[config.mk]
export PLATFORM = asap7
export DESIGN_NAME = demux_stream_1xn
export DESIGN_NICKNAME = d
export VERILOG_FILES = /design/src/rtl/demux_pkg.sv /design/src/rtl/demux_slot.sv /design/src/rtl/demux_stream_1xn.sv
export SDC_FILE = /design/constraint.sdc
export NUM_CORES = 1
export LEC_CHECK = 0
export BUFFER_PORTS_ARGS = -buffer_cell BUFx4_ASAP7_75t_R
export CORE_ASPECT_RATIO = 1.2
export CORE_MARGIN = 1.2
export CORE_UTILIZATION = 50
export CORNER = WC
export DETAILED_ROUTE_END_ITERATION = 12
export PLACE_DENSITY_LB_ADDON = 0.15
export SLEW_MARGIN = 20
export SYNTH_ARGS = -nofsm -noshare
export SYNTH_HDL_FRONTEND = slang
export SYNTH_HIERARCHICAL = 1
export SYNTH_MINIMUM_KEEP_SIZE = 0
export SYNTH_SLANG_ARGS = --single-unit
export TNS_END_PERCENT = 20
[constraint.sdc]
# times in ps, capacitances in fF
create_clock -name clk -period 500 [get_ports clk]
set_input_delay 50 -clock clk [delete_from_list [all_inputs] [get_ports clk]]
set_output_delay 50 -clock clk [all_outputs]
set_load 2 [all_outputs]
[src/rtl/demux_pkg.sv]
// Shared constants for the 1-to-N stream demultiplexer: drop-counter width and saturation value.
// Latency: none; this file holds only constants and a configuration check helper.
// Backpressure: none.
package demux_pkg;

   localparam int DROP_CNT_W = 16;
   localparam logic [DROP_CNT_W-1:0] DROP_CNT_MAX = {DROP_CNT_W{1'b1}};

   localparam int N_CH_MIN   = 2;
   localparam int N_CH_MAX   = 64;
   localparam int DATA_W_MIN = 1;
   localparam int DATA_W_MAX = 64;

   function automatic bit demux_cfg_ok(int n_ch, int data_w);
      return (n_ch >= N_CH_MIN) && (n_ch <= N_CH_MAX) &&
             (data_w >= DATA_W_MIN) && (data_w <= DATA_W_MAX);
   endfunction

endpackage

[src/rtl/demux_slot.sv]
// One-entry output register: a valid bit plus a data word, loaded by the demux and popped by the consumer.
// Latency: a load is visible on valid/data_out after the loading edge.
// Backpressure: load beats pop in the same cycle; data_out holds its last value once empty.
module demux_slot #(
   parameter int DATA_W = 8
) (
   input  logic              clk,
   input  logic              rst,
   input  logic              load,
   input  logic [DATA_W-1:0] data_in,
   input  logic              pop,
   output logic              valid,
   output logic [DATA_W-1:0] data_out
);

   always_ff @(posedge clk) begin
      if (rst) begin
         valid    <= 1'b0;
         data_out <= '0;
      end else if (load) begin
         valid    <= 1'b1;
         data_out <= data_in;
      end else if (pop) begin
         valid    <= 1'b0;
      end
   end

endmodule

[src/rtl/demux_stream_1xn.sv]
// 1-to-N stream demux: each word goes to the slot named by in_sel; DEMUX_DROP_CNT_EN adds drop_cnt.
// Latency: word accepted at edge k appears on out_valid/out_data after edge k; one word per cycle.
// Backpressure: in_ready drops only when the selected slot is full and not being drained, or en=0.
module demux_stream_1xn
   import demux_pkg::*;
#(
   parameter int N_CH   = 16,
   parameter int DATA_W = 8,
   localparam int SEL_W = $clog2(N_CH)
) (
   input  logic                   clk,
   input  logic                   rst,
   input  logic                   en,
   input  logic                   in_valid,
   output logic                   in_ready,
   input  logic [SEL_W-1:0]       in_sel,
   input  logic [DATA_W-1:0]      in_data,
   output logic [N_CH-1:0]        out_valid,
   input  logic [N_CH-1:0]        out_ready,
`ifdef DEMUX_DROP_CNT_EN
   output logic [N_CH*DATA_W-1:0] out_data,
   output logic [DROP_CNT_W-1:0]  drop_cnt
`else
   output logic [N_CH*DATA_W-1:0] out_data
`endif
);

   localparam int N_PAD = 1 << SEL_W;
   localparam logic [SEL_W:0] N_CH_V = (SEL_W+1)'(N_CH);

   if (!demux_cfg_ok(N_CH, DATA_W)) begin : g_bad_cfg
      $error("demux_stream_1xn: N_CH or DATA_W out of supported range");
   end

   logic             sel_hit;
   logic             in_xfer;
   logic [N_PAD-1:0] vld_ext;
   logic [N_PAD-1:0] rdy_ext;

   // Pad to a power of two so an out-of-range in_sel still indexes a defined bit.
   always_comb begin
      vld_ext = '0;
      rdy_ext = '0;
      vld_ext[N_CH-1:0] = out_valid;
      rdy_ext[N_CH-1:0] = out_ready;
   end

   assign sel_hit  = ({1'b0, in_sel} < N_CH_V);
   assign in_ready = en && (!sel_hit || !vld_ext[in_sel] || rdy_ext[in_sel]);
   assign in_xfer  = in_valid && in_ready;

   for (genvar i = 0; i < N_CH; i++) begin : g_slot
      demux_slot #(.DATA_W(DATA_W)) u_slot (
         .clk      (clk),
         .rst      (rst),
         .load     (in_xfer && sel_hit && (in_sel == SEL_W'(i))),
         .data_in  (in_data),
         .pop      (out_valid[i] && out_ready[i]),
         .valid    (out_valid[i]),
         .data_out (out_data[i*DATA_W +: DATA_W])
      );
   end

`ifdef DEMUX_DROP_CNT_EN
   // Words addressed past the last channel are consumed here and only counted.
   always_ff @(posedge clk) begin
      if (rst) begin
         drop_cnt <= '0;
      end else if (in_xfer && !sel_hit && (drop_cnt != DROP_CNT_MAX)) begin
         drop_cnt <= drop_cnt + 1'b1;
      end
   end
`endif

endmodule

# Word-level counts from Yosys, hierarchy flattened

Cells that the tools add are included.

Bits in registers: 144
Latch bits: 0
Memory bits (writable): 0
Memory bits (read-only): 0
Bits of input ports: 32
Memories kept: 0

Add/sub/neg operators: 0
Multipliers: 0
Divide/modulo/power cells: 0
Order comparisons: 1
Eq/ne operators: 15
Shift-type cells: 0
Multiplexer cells: 36
Bitwise gates (word level): 0
Reductions and logical operators: 53

Operators with widths:

| kind                                                       | number |
|---|---|
| logical AND 1 bit                                          | 34 |
| two-way mux 1 bit                                          | 34 |
| equality test 4 bit, second input constant                 | 8 |
| nonzero test 2 bit                                         | 16 |
| equality test 4 x 3 -> 1 bit, second input constant        | 4 |
| binary-select mux 1 bit (select 4 bit)                     | 2 |
| equality test 4 x 2 -> 1 bit, second input constant        | 2 |
| less-than comparator 4 x 5 -> 1 bit, second input constant | 1 |
| equality test 4 x 1 -> 1 bit, second input constant        | 1 |
| zero test 4 bit                                            | 1 |
| zero test 1 bit                                            | 1 |
| logical OR 1 bit                                           | 1 |

# Logic depth before layout (Yosys ltp)

Gate-level depths: netlist of run 1.

Depth after elaboration: 8
Gate-level depth with buffers: 12
Mapped depth without buffers: 8

# Cells and area by module

The synthesis of run 1 kept the hierarchy.

By module, submodules not included:

| module           | times used | cells an instance | area an instance (um2) | sequential area each (um2) |
|---|---|---|---|---|
| demux_slot       | 16         | 46                | 5.788                  | 2.624 |
| demux_stream_1xn | 1          | 126               | 11.956                 | 0.000 |

# Least setup slack after synthesis of run 1

OpenSTA, ideal clock, no wires.

Kind: register to register
From: register g_slot[5].u_slot.valid
To: register g_slot[0].u_slot.data_out[0]
Setup time: 28.6 ps
Arrival: 485.5 ps
Required time: 471.4 ps
Slack: -14.0 ps
Cell stages (with the launch flop): 12
Buffers on the path: 3
Clock period less this slack: 514.0 ps
Cells stage by stage: DFFHQNx1 > INVx1 > NAND2x1 > OA211x2 > OA33x2 > AND3x2 > BUFx3 > OA211x2 > BUFx6f > BUFx12f > NOR2x1 > OA21x2

Longest elaborated chain between the ends: 7

RTL lines:

| item                                    | line                   | text |
|---|---|---|
| start, declared                         | demux_slot.sv:12       | `output logic valid,` |
| start signal, assigned                  | demux_slot.sv:18       | `valid <= 1'b0;` |
| start signal, assigned                  | demux_slot.sv:21       | `valid <= 1'b1;` |
| start signal, assigned                  | demux_slot.sv:24       | `valid <= 1'b0;` |
| binary-select mux 1 bit (select 4 bit)  | demux_stream_1xn.sv:49 | `assign in_ready = en && (!sel_hit \|\| !vld_ext[in_sel] \|\| rdy_ext[in_sel]);` |
| two-way mux 1 bit (not written as such) | demux_stream_1xn.sv:49 |  |
| zero test 1 bit                         | demux_stream_1xn.sv:49 |  |
| logical OR 1 bit                        | demux_stream_1xn.sv:49 |  |
| logical AND 1 bit                       | demux_stream_1xn.sv:49 |  |
| logical AND 1 bit                       | demux_stream_1xn.sv:50 | `assign in_xfer = in_valid && in_ready;` |
| logical AND 1 bit                       | demux_stream_1xn.sv:56 | `.load (in_xfer && sel_hit && (in_sel == SEL_W'(i))),` |
| end signal, assigned                    | demux_slot.sv:22       | `data_out <= data_in;` |
| end, declared                           | demux_slot.sv:13       | `output logic [DATA_W-1:0] data_out` |

No other way between the ends. The select of a mux whose other input is x is not followed.
A chain may end at the register's enable or synchronous reset.

# Worst setup path after layout of run 1

From: register g_slot[9].u_slot.valid
To: output port in_ready

Longest elaborated chain between the ends: 5

RTL lines:

| item                                    | line                   | text |
|---|---|---|
| start, declared                         | demux_slot.sv:12       |  |
| start signal, assigned                  | demux_slot.sv:18       |  |
| start signal, assigned                  | demux_slot.sv:21       |  |
| start signal, assigned                  | demux_slot.sv:24       |  |
| binary-select mux 1 bit (select 4 bit)  | demux_stream_1xn.sv:49 |  |
| two-way mux 1 bit (not written as such) | demux_stream_1xn.sv:49 |  |
| zero test 1 bit                         | demux_stream_1xn.sv:49 |  |
| logical OR 1 bit                        | demux_stream_1xn.sv:49 |  |
| logical AND 1 bit                       | demux_stream_1xn.sv:49 |  |
| end, declared                           | demux_stream_1xn.sv:15 | `output logic in_ready,` |

No other way between the ends. The select of a mux whose other input is x is not followed.

==> impl_metrics.env, run 1 <==
export IMPL_status="finished, violations left"
export IMPL_violations="negative setup slack"
export IMPL_vias=7453
export IMPL_dr_pass1_iters=5
export IMPL_grt_pass1_wl_um=3540
export IMPL_port_buffers=176
export IMPL_cts_root_buf="BUFx4"
export IMPL_dp_hpwl_um=1620
export IMPL_setup_viol=119
export IMPL_cts_tree="built"
export IMPL_dpl_cell_area_um2=126
export IMPL_crit_arrival_ps=480
export IMPL_powerDensity_nw_per_um2=4190
export IMPL_hold_end="g_slot[9].u_slot/valid"
export IMPL_start_util_pct=50.9
export IMPL_clock_skew_ps=8.68
export IMPL_hold_viol=0
export IMPL_crit_chain="INVx2, NAND2x1, OA211x2, OR4x1, AND3x4, OA21x2, BUFx6f"
export IMPL_synthesis_area_um2=105
export IMPL_synth_compound_area_share_pct=17.9
export IMPL_max_freq_mhz=1890
export IMPL_netlist_instances=862
export IMPL_num_rows=58
export IMPL_worstSetupEndpointType="output port"
export IMPL_seq_area_frac_synth_pct=40.2
export IMPL_cp_max_fo=2
export IMPL_avgSynthCellArea_um2=0.121
export IMPL_drc_errors=0
export IMPL_die_w_um=15.6
export IMPL_ios=177
export IMPL_fin_area_um2=133
export IMPL_ant_nets=0
export IMPL_die_y_um=18.2
export IMPL_instances_no_fill=1239
export IMPL_synth_comb_area_leader="simple AND/OR/NAND/NOR gates"
export IMPL_slowest_delay_ps=86
export IMPL_clock_path_buffers=2
export IMPL_hold_depth=4
export IMPL_clock_sinks=144
export IMPL_area_growth_pct=27.1
export IMPL_gp_congestion=0.566
export IMPL_grt_pass1_vias=6892
export IMPL_num_nets_final=1142
export IMPL_grt_util_all_layers_pct=9.78
export IMPL_avgViaCountPerCell=6.02
export IMPL_holdCritPathClass="primary input to flop"
export IMPL_slew_headroom_pct=62.2
export IMPL_core_um2=205
export IMPL_yosys_area_share_simple_pct=28.2
export IMPL_min_period_over_period_pct=106
export IMPL_slowest_stage="DFFHQNx1"
export IMPL_wirelength_um=2290
export IMPL_post_drt_wl_per_cell_um=1.85
export IMPL_synthesis_nets=894
export IMPL_rr_worst_depth=9
export IMPL_wl_m3_um=1100
export IMPL_yosysWarningCount=48
export IMPL_required_ps=450
export IMPL_synth_adder_area_share_pct=0
export IMPL_grt_max_degree=33
export IMPL_critical_path_class="flop to output port"
export IMPL_ctsHoldBuffers=0
export IMPL_drt_first_iter_violations=129
export IMPL_synth_xor_area_share_pct=0
export IMPL_clkSlewWorstSetupHoldPaths_ps=24
export IMPL_vdd_drop_max_v=0.00227
export IMPL_rr_startpoint="g_slot[9].u_slot/valid"
export IMPL_cp_start_kind="flop"
export IMPL_m2_length_um=885
export IMPL_top_layer="M5"
export IMPL_timing_rr_end="g_slot[8].u_slot/data_out[2]"
export IMPL_drive_gt1_share_pct=56.7
export IMPL_cap_violations=0
export IMPL_gr_total_overflow=0
export IMPL_antennaDiodeCount=0
export IMPL_clkLatencyLatePin_ps=124
export IMPL_maxSlewViolCount=0
export IMPL_dp_cells=1183
export IMPL_p_leak_nw=2600
export IMPL_synth_cell_types=18
export IMPL_dieArea_um2=285
export IMPL_wl_m4_um=201
export IMPL_worstMarginPinSlew_ps=121
export IMPL_tritoncts_num_buffers=17
export IMPL_hp_start="out_ready[9]"
export IMPL_ys_seq_elements=144
export IMPL_cts_htree_levels=4
export IMPL_place_ws_ps=-48.0
export IMPL_period_minus_slack_ps=530
export IMPL_rsz0062_at_grt="true"
export IMPL_fillers=1200
export IMPL_finalWorstSetupSlack_ps=-29.9
export IMPL_reg2reg_setup_slack_ps=-28
power by group:
group,internal (mW),switching (mW),leakage (nW),total [mW]
clock network,0.126,0.110,90.3,0.236
registers,0.272,0.00150,362,0.274
logic,0.0193,0.0249,2150,0.0464
cell usage after synthesis:
library cell | count | share of area, %
NAND3x2 | 1 | 0.28
AND4x1 | 4 | 0.39
BUFx3 | 2 | 0.17
OR4x1 | 4 | 0.39
AND2x2 | 129 | 11
NAND2x1 | 18 | 1.5
INVx1 | 179 | 7.5
AND2x4 | 16 | 2.2
AND3x2 | 1 | 0.098
BUFx6f | 7 | 0.98
BUFx2 | 11 | 0.77
OA211x2 | 28 | 3.1
AND3x1 | 4 | 0.33
NOR2x1 | 146 | 12
OA33x2 | 2 | 0.28
DFFHQNx1 | 144 | 40
OA21x2 | 149 | 15
BUFx12f | 17 | 4.3
state kept, by name (all words and copies together) (netlist names):
| register | cells |
|---|---|
| g_slot.u_slot/data_out | 128 |
| g_slot.u_slot/valid | 16 |
final cells by class:
type | count | area [um2] | share of cell area, %
well taps | 116 | 3.38 | 2.55
clock buffers | 20 | 3.63 | 2.73
repair buffers | 263 | 26.1 | 19.6
clock inverters | 12 | 1.05 | 0.790
inverters | 179 | 8.02 | 6.03
flip-flops and latches | 144 | 42.0 | 31.6
multi-input cells | 505 | 48.7 | 36.7
timing repair:
action                     in CTS  in global routing
setup endpoints to repair      14                132
resized for setup              12                  2
pin swaps                      20                  3
gates cloned                    3                  0
setup buffers                   9                 12
hold endpoints to repair        0                  0
kinds of logic (layout without fill, tap and decap cells):
group,after synthesis,count (layout)
buffers and inverters,216,474
and+or+nand+nor,323,323
AOI/OAI and AO/OA,179,182
DFF,144,144
cell usage in the layout (no fill, tap or decap), drive strengths merged:
| master | count |
|---|---|
| NAND2 | 18 |
| AND3 | 5 |
| INV | 191 |
| NAND3 | 1 |
| OA21 | 149 |
| DFFHQN | 144 |
| AND4 | 4 |
| AND2 | 145 |
| NOR2 | 146 |
| OA211 | 31 |
| OA33 | 2 |
| OR4 | 4 |
| BUF | 283 |
critical path: cells and delay by family (launching register included):
| kind | cells | cell delay [ps] |
|---|---|---|
| buf+inv | 2 | 51 |
| compound gates | 2 | 94 |
| simple gates | 3 | 123 |
| flops | 1 | 86 |
how the worst max path moves through the flow:
| stage | start | end | slack, ps |
|---|---|---|---|
| global placement | in_sel[0] | g_slot[2].u_slot/data_out[1] | -44 |
| finish | g_slot[9].u_slot/valid | in_ready | -30 |
| global route | g_slot[9].u_slot/valid | in_ready | -46 |
| CTS | g_slot[15].u_slot/valid | in_ready | -36 |
| floorplan | g_slot[5].u_slot/valid | g_slot[0].u_slot/data_out[0] | -2 |
| detailed placement | in_sel[0] | g_slot[0].u_slot/data_out[0] | -48 |
stage by stage:
stage / util (%) / TNS [ps] / power, mW / hold slack [ps]
after detailed placement: 61.2 / -4287 / 0.328 / 108
after global placement: 61.2 / -4002 / 0.328 / 108
final: 64.7 / -1799 / 0.556 / 7.43
after global routing: 64.7 / -3405 / 0.569 / 2.33
after CTS: 64.2 / -2089 / 0.559 / 5.09
after floorplan: - / -72.9 / 0.310 / 88.8
layer usage:
metal | up-vias | GRT usage, %
M1 | 3120 | -
M4 | 113 | 3.79
M2 | 3841 | 21.0
M6 | 0 | 0
M7 | - | 0
M3 | 379 | 19.7
M5 | 0 | 3.33
No activity file was read; power rests on OpenSTA's default activity.
==> run 2: changes to the inputs <==
--- a/config.mk
+++ b/config.mk
@@ -11,7 +11,7 @@
 export CORE_UTILIZATION = 50
 export CORNER = WC
 export DETAILED_ROUTE_END_ITERATION = 12
-export PLACE_DENSITY_LB_ADDON = 0.15
+export PLACE_DENSITY_LB_ADDON = 0.25
 export SLEW_MARGIN = 20
 export SYNTH_ARGS = -nofsm -noshare
 export SYNTH_HDL_FRONTEND = slang
==> run 2 against run 1 <==
Compared with the run above: the flow still finishes with violations (negative setup slack); die area stayed put; register-to-register slack worse by 16 ps; non-clock buffer count is 21 lower; critical path depth is 1 higher; sequential share of layout area is 0.30 points lower; sequential power hardly changed; first-iteration DRC count is 0.78% higher; cell area is 0.95% higher; combinational power is 3% higher; cell count is 1.7% lower; largest cell class unchanged; highest routed layer unchanged.
==> impl_metrics.env, run 2 (same netlist as run 1, synthesis figures left out) <==
export IMPL_fillers=1064
export IMPL_ctsHoldBuffers=0
export IMPL_clock_skew_ps=8.22
export IMPL_fin_area_um2=134
export IMPL_wirelength_um=2360
export IMPL_place_ws_ps=-48.3
export IMPL_core_um2=205
export IMPL_grt_max_degree=33
export IMPL_cts_tree="built"
export IMPL_crit_chain="INVx2, NAND2x1, OA211x2, OR4x1, AND3x4, BUFx6f, OA21x2, BUFx6f"
export IMPL_area_growth_pct=28.3
export IMPL_status="finished, violations left"
export IMPL_avgViaCountPerCell=6.06
export IMPL_crit_arrival_ps=505
export IMPL_dp_hpwl_um=1630
export IMPL_powerDensity_nw_per_um2=4470
export IMPL_violations="negative setup slack"
export IMPL_cts_root_buf="BUFx4"
export IMPL_drc_errors=0
export IMPL_antennaDiodeCount=0
export IMPL_grt_pass1_wl_um=3560
export IMPL_dieArea_um2=285
export IMPL_crit_family="simple AND/OR/NAND/NOR gates"
export IMPL_largest_reg_flops=128
export IMPL_dr_pass1_iters=4
export IMPL_min_period_over_period_pct=111
export IMPL_worstMarginPinSlew_ps=118
export IMPL_required_ps=450
export IMPL_clkLatencyLatePin_ps=123
export IMPL_num_rows=58
export IMPL_period_minus_slack_ps=555
export IMPL_cpMostUsedCell="BUFx6f"
export IMPL_path_buf_inv=3
export IMPL_setup_viol=130
export IMPL_p_leak_nw=2630
export IMPL_start_util_pct=50.9
export IMPL_seqPwrFrac_pct=45.7
export IMPL_clock_sinks=144
export IMPL_switching_share_pct=23.9
export IMPL_hold_worst_slack_ps=7.81
export IMPL_dpl_cell_area_um2=124
export IMPL_holdCritPathClass="primary input to flop"
export IMPL_ant_nets=0
export IMPL_utilization_pct=65.3
export IMPL_cp_start_kind="flop"
export IMPL_port_buffers=176
export IMPL_die_w_um=15.6
export IMPL_max_freq_mhz=1800
export IMPL_hold_viol=0
export IMPL_critical_path_class="flop to output port"
export IMPL_power_net_switching_uw=143
export IMPL_tritoncts_num_buffers=17
export IMPL_gp_congestion=0.557
export IMPL_slowest_stage="DFFHQNx1"
export IMPL_power_frac_clock_pct=46.3
export IMPL_num_nets_final=1121
export IMPL_p_int_uw=454
export IMPL_slowest_delay_ps=89
export IMPL_ios=177
export IMPL_cap_violations=0
export IMPL_final_cell_mix="176 x BUFx4, 166 x INVx1, 149 x OA21x2"
export IMPL_slew_headroom_pct=63.2
export IMPL_vdd_drop_max_v=0.00269
export IMPL_drive_gt1_share_pct=55.9
export IMPL_gr_total_overflow=0
export IMPL_die_y_um=18.2
export IMPL_clkSlewWorstSetupHoldPaths_ps=24
export IMPL_cts_htree_levels=4
export IMPL_p_comb_share_pct=8.0
export IMPL_cp_max_fo=2
export IMPL_grt_pass1_vias=6900
export IMPL_post_drt_wl_per_cell_um=1.93
export IMPL_final_common_cell="BUFx4"
export IMPL_finalWorstSetupSlack_ps=-55.5
export IMPL_clock_path_buffers=2
export IMPL_rsz0062_at_grt="true"
export IMPL_worstSetupEndpointType="output port"
export IMPL_maxSlewViolCount=0
export IMPL_regMostFlops="g_slot.u_slot/data_out"
export IMPL_top_regs="g_slot.u_slot/data_out (128), g_slot.u_slot/valid (16)"
export IMPL_grt_util_all_layers_pct=9.85
export IMPL_drt_first_iter_violations=130
export IMPL_vias=7383
==> run 2: final timing paths <==
check	start	end	slack [ps]	cells after the start
worst max-delay path	g_slot[11].u_slot/valid	in_ready	-55	8
worst min-delay path	out_ready[10]	g_slot[10].u_slot/valid	8	4
worst max register to register	g_slot[11].u_slot/valid	g_slot[10].u_slot/data_out[7]	-44	11
worst min register to register	g_slot[0].u_slot/data_out[0]	g_slot[0].u_slot/data_out[0]	108	2
==> run 2: timing repair <==
action / 4_1_cts / 5_1_grt
gates resized for setup: 10 / 21
setup buffers: 9 / 2
setup endpoints to repair: 1 / 132
pin swaps: 7 / 4
cloned: 3 / 8
==> run 2: routing by layer <==
metal / global-route usage, % / up-vias / routed length (um)
M1: - / 3078 / -
M2: 21.0 / 3783 / 910
M3: 20.1 / 404 / 1140
M4: 3.80 / 118 / 204
M5: 3.19 / 0 / 99
M6: 0 / 0 / 0
M7: 0 / - / 0
==> run 2: worst reg2reg max path, delay by kind of cell, from the launching register on <==
kind / cells / stage delay [ps]
compound gates: 3 / 159
simple gates: 4 / 155
buf+inv: 4 / 136
flops: 1 / 89
==> run 2: per-stage QoR <==
stage	instances	TNS, ps	total power, mW
floorplan	862	-72.9	0.310
global placement	1164	-3655	0.327
detailed placement	1164	-4167	0.328
CTS	1208	-3741	0.600
global route	1218	-4845	0.613
finish	1218	-3628	0.599
==> run 2: area by class of cell <==
class,instances,area (um2),share of cell area [%]
sequential,144,42.0,31.3
multi-input combinational,505,48.7,36.3
clock inverter,10,1.87,1.39
timing repair buffer,242,25.6,19.1
tap,116,3.38,2.52
inverter,179,8.02,5.98
clock buffer,22,4.59,3.42
==> run 2: power by group through the flow <==
stage                     clock network, mW  registers (mW)  logic (mW)
after floorplan                           0           0.283      0.0268
after global placement                    0           0.283      0.0440
after detailed placement                  0           0.283      0.0441
after CTS                             0.280           0.274      0.0467
after global routing                  0.289           0.274      0.0503
final                                 0.277           0.274      0.0480
==> run 3: changes to the inputs <==
--- a/config.mk
+++ b/config.mk
@@ -8,7 +8,7 @@
 export BUFFER_PORTS_ARGS = -buffer_cell BUFx4_ASAP7_75t_R
 export CORE_ASPECT_RATIO = 1.2
 export CORE_MARGIN = 1.2
-export CORE_UTILIZATION = 50
+export CORE_UTILIZATION = 30
 export CORNER = WC
 export DETAILED_ROUTE_END_ITERATION = 12
 export PLACE_DENSITY_LB_ADDON = 0.25
==> run 3 against run 2 <==
Compared with the run above: the flow still finishes with violations (negative setup slack); total power is 1.5% lower; cell count is 4.5% higher; count of clock-buffer cells in the layout increased by 3; fmax increased by 4.1%; sequential power is essentially flat; global-route usage shrank 2.7 points; non-clock buffer count rose by 24; sequential cell count unchanged; sequential share of layout area is 0.12 points lower; largest cell class unchanged.
==> impl_metrics.env, run 3 (same netlist as run 1, synthesis figures left out) <==
export IMPL_min_period_over_period_pct=107
export IMPL_m2_length_um=1090
export IMPL_start_util_pct=30.5
export IMPL_avgViaCountPerCell=5.78
export IMPL_dp_hpwl_um=1870
export IMPL_grt_pass1_vias=6896
export IMPL_use_m2_pct=15.6
export IMPL_top_usage_layer="M2"
export IMPL_post_drt_wl_per_cell_um=2.06
export IMPL_port_buffers=176
export IMPL_worstMarginPinSlew_ps=115
export IMPL_globalRoutem4Util_pct=2.14
export IMPL_multi_input_area_um2=48.5
export IMPL_final_cell_mix="176 x BUFx4, 166 x INVx1, 149 x OA21x2"
export IMPL_p_leak_nw=2620
export IMPL_timing_rr_end="g_slot[13].u_slot/data_out[4]"
export IMPL_regMostFlops="g_slot.u_slot/data_out"
export IMPL_place_ws_ps=-53.4
export IMPL_holdCritPathClass="primary input to flop"
export IMPL_cp_max_fo=17
export IMPL_period_minus_slack_ps=533
export IMPL_clkSlewWorstSetupHoldPaths_ps=23
export IMPL_top_regs="g_slot.u_slot/data_out (128), g_slot.u_slot/valid (16)"
export IMPL_largest_reg_flops=128
export IMPL_rr_startpoint="g_slot[5].u_slot/valid"
export IMPL_utilization_pct=39.2
export IMPL_grt_max_degree=32
export IMPL_critical_path_class="flop to flop"
export IMPL_hold_end="g_slot[0].u_slot/valid"
export IMPL_core_um2=343
export IMPL_drt_first_iter_violations=68
export IMPL_wl_m4_um=149
export IMPL_ios=177
export IMPL_vdd_drop_max_v=0.00174
export IMPL_max_freq_mhz=1870
export IMPL_status="finished, violations left"
export IMPL_dieArea_um2=444
export IMPL_wl_m3_um=1260
export IMPL_gr_usage_m3_pct=14.4
export IMPL_fillers=1743
export IMPL_tritoncts_num_buffers=17
export IMPL_cp_start_kind="flop"
export IMPL_gr_total_overflow=0
export IMPL_grt_pass1_wl_um=3900
export IMPL_reg2reg_setup_slack_ps=-33
export IMPL_gp_congestion=0.522
export IMPL_crit_arrival_ps=651
export IMPL_area_growth_pct=28.8
export IMPL_die_w_um=19.4
export IMPL_clock_path_buffers=2
export IMPL_cts_tree="built"
export IMPL_hold_depth=4
export IMPL_hold_viol=0
export IMPL_total_power_uw=590
export IMPL_finalWorstSetupSlack_ps=-33.4
export IMPL_cts_root_buf="BUFx4"
export IMPL_rsz0062_at_grt="true"
export IMPL_worstSetupEndpointType="flop"
export IMPL_required_ps=617
export IMPL_vias=7356
export IMPL_powerDensity_nw_per_um2=4380
export IMPL_num_rows=75
export IMPL_num_nets_final=1143
export IMPL_hp_start="out_ready[0]"
export IMPL_dr_pass1_iters=4
export IMPL_maxSlewViolCount=0
export IMPL_setup_viol=127
export IMPL_ant_nets=0
export IMPL_seqCellArea_um2=42.0
export IMPL_clkLatencyLatePin_ps=128
export IMPL_rr_worst_depth=11
export IMPL_drive_gt1_share_pct=56.7
export IMPL_cts_htree_levels=4
export IMPL_final_common_cell="BUFx4"
export IMPL_cap_violations=0
export IMPL_wirelength_um=2630
export IMPL_violations="negative setup slack"
export IMPL_clock_skew_ps=11.4
export IMPL_clock_sinks=144
export IMPL_grt_util_all_layers_pct=7.16
export IMPL_slew_headroom_pct=64.1
export IMPL_drc_errors=0
export IMPL_die_y_um=22.9
export IMPL_antennaDiodeCount=0
==> run 3: changes by cell type in the layout (fill, tap and decap cells not counted), moves of 2 or more <==
cell,before,now
BUFx6f,26,24
OA211x2,31,29
INVx5,4,2
BUFx10,17,19
BUFx4f,1,3
INVx3,2,4
CKINVDCx5p33,3,0
BUFx12f,4,0
BUFx3,9,14
BUFx2,29,54
==> run 3: power breakdown <==
group,total (mW),internal [mW],leakage [nW],switching [mW]
sequential,0.274,0.272,362,0.00151
combinational,0.0486,0.0206,2150,0.0258
clock,0.267,0.159,106,0.109
==> run 3: worst max path at each step <==
| stage | from | end | slack (ps) | cells after the start |
|---|---|---|---|---|
| after floorplan | g_slot[5].u_slot/valid | g_slot[0].u_slot/data_out[0] | -2 | 11 |
| after global placement | in_sel[0] | g_slot[2].u_slot/data_out[6] | -52 | 9 |
| after detailed placement | in_sel[0] | g_slot[2].u_slot/data_out[6] | -53 | 9 |
| after CTS | g_slot[5].u_slot/valid | in_ready | -39 | 7 |
| after global routing | g_slot[3].u_slot/valid | in_ready | -46 | 7 |
| final | g_slot[5].u_slot/valid | g_slot[13].u_slot/data_out[4] | -33 | 11 |
==> run 3: timing repair <==
| item | in CTS | in global routing |
|---|---|---|
| hold buffers | 0 | 4 |
| gates cloned | 1 | 0 |
| endpoints found under the setup margin | 47 | 134 |
| setup buffers | 6 | 11 |
| gates resized for setup | 4 | 3 |
| endpoints found under the hold margin | 0 | 4 |
| pin swaps | 7 | 11 |
==> run 3: per-stage QoR <==
stage / TNS (ps) / hold WS (ps) / instances / cell area, um2
finish: -2484 / 8.61 / 1273 / 135
global route: -4246 / 0.407 / 1273 / 135
CTS: -3362 / 0.414 / 1258 / 133
detailed placement: -4863 / 108 / 1220 / 127
global placement: -4615 / 109 / 1220 / 127
floorplan: -72.9 / 88.8 / 862 / 105
==> run 3: final cells by class <==
cell class                 instances  area share, %
clock buffer                      25           3.56
clock inverter                     6          0.368
tap                              150           3.25
timing repair buffer             266           19.7
multi-input combinational        503           36.0
inverter                         179           5.95
sequential                       144           31.2
==> run 3: routing by layer <==
| layer | up-vias | part of all wire [%] |
|---|---|---|
| M7 | - | 0 |
| M6 | 0 | 0 |
| M5 | 0 | 4.6 |
| M4 | 117 | 5.7 |
| M3 | 319 | 48 |
| M2 | 3805 | 42 |
| M1 | 3115 | - |
==> run 3: worst max-delay path, cell delays in order, from the launching register on <==
cell      delay [ps]
DFFHQNx1          87
INVx2             22
NAND2x1           13
OA211x2           58
OA33x2            64
AND3x4            40
BUFx3             45
BUFx2             40
OA21x2            38
BUFx6f            37
AND2x2            39
OA21x2            35
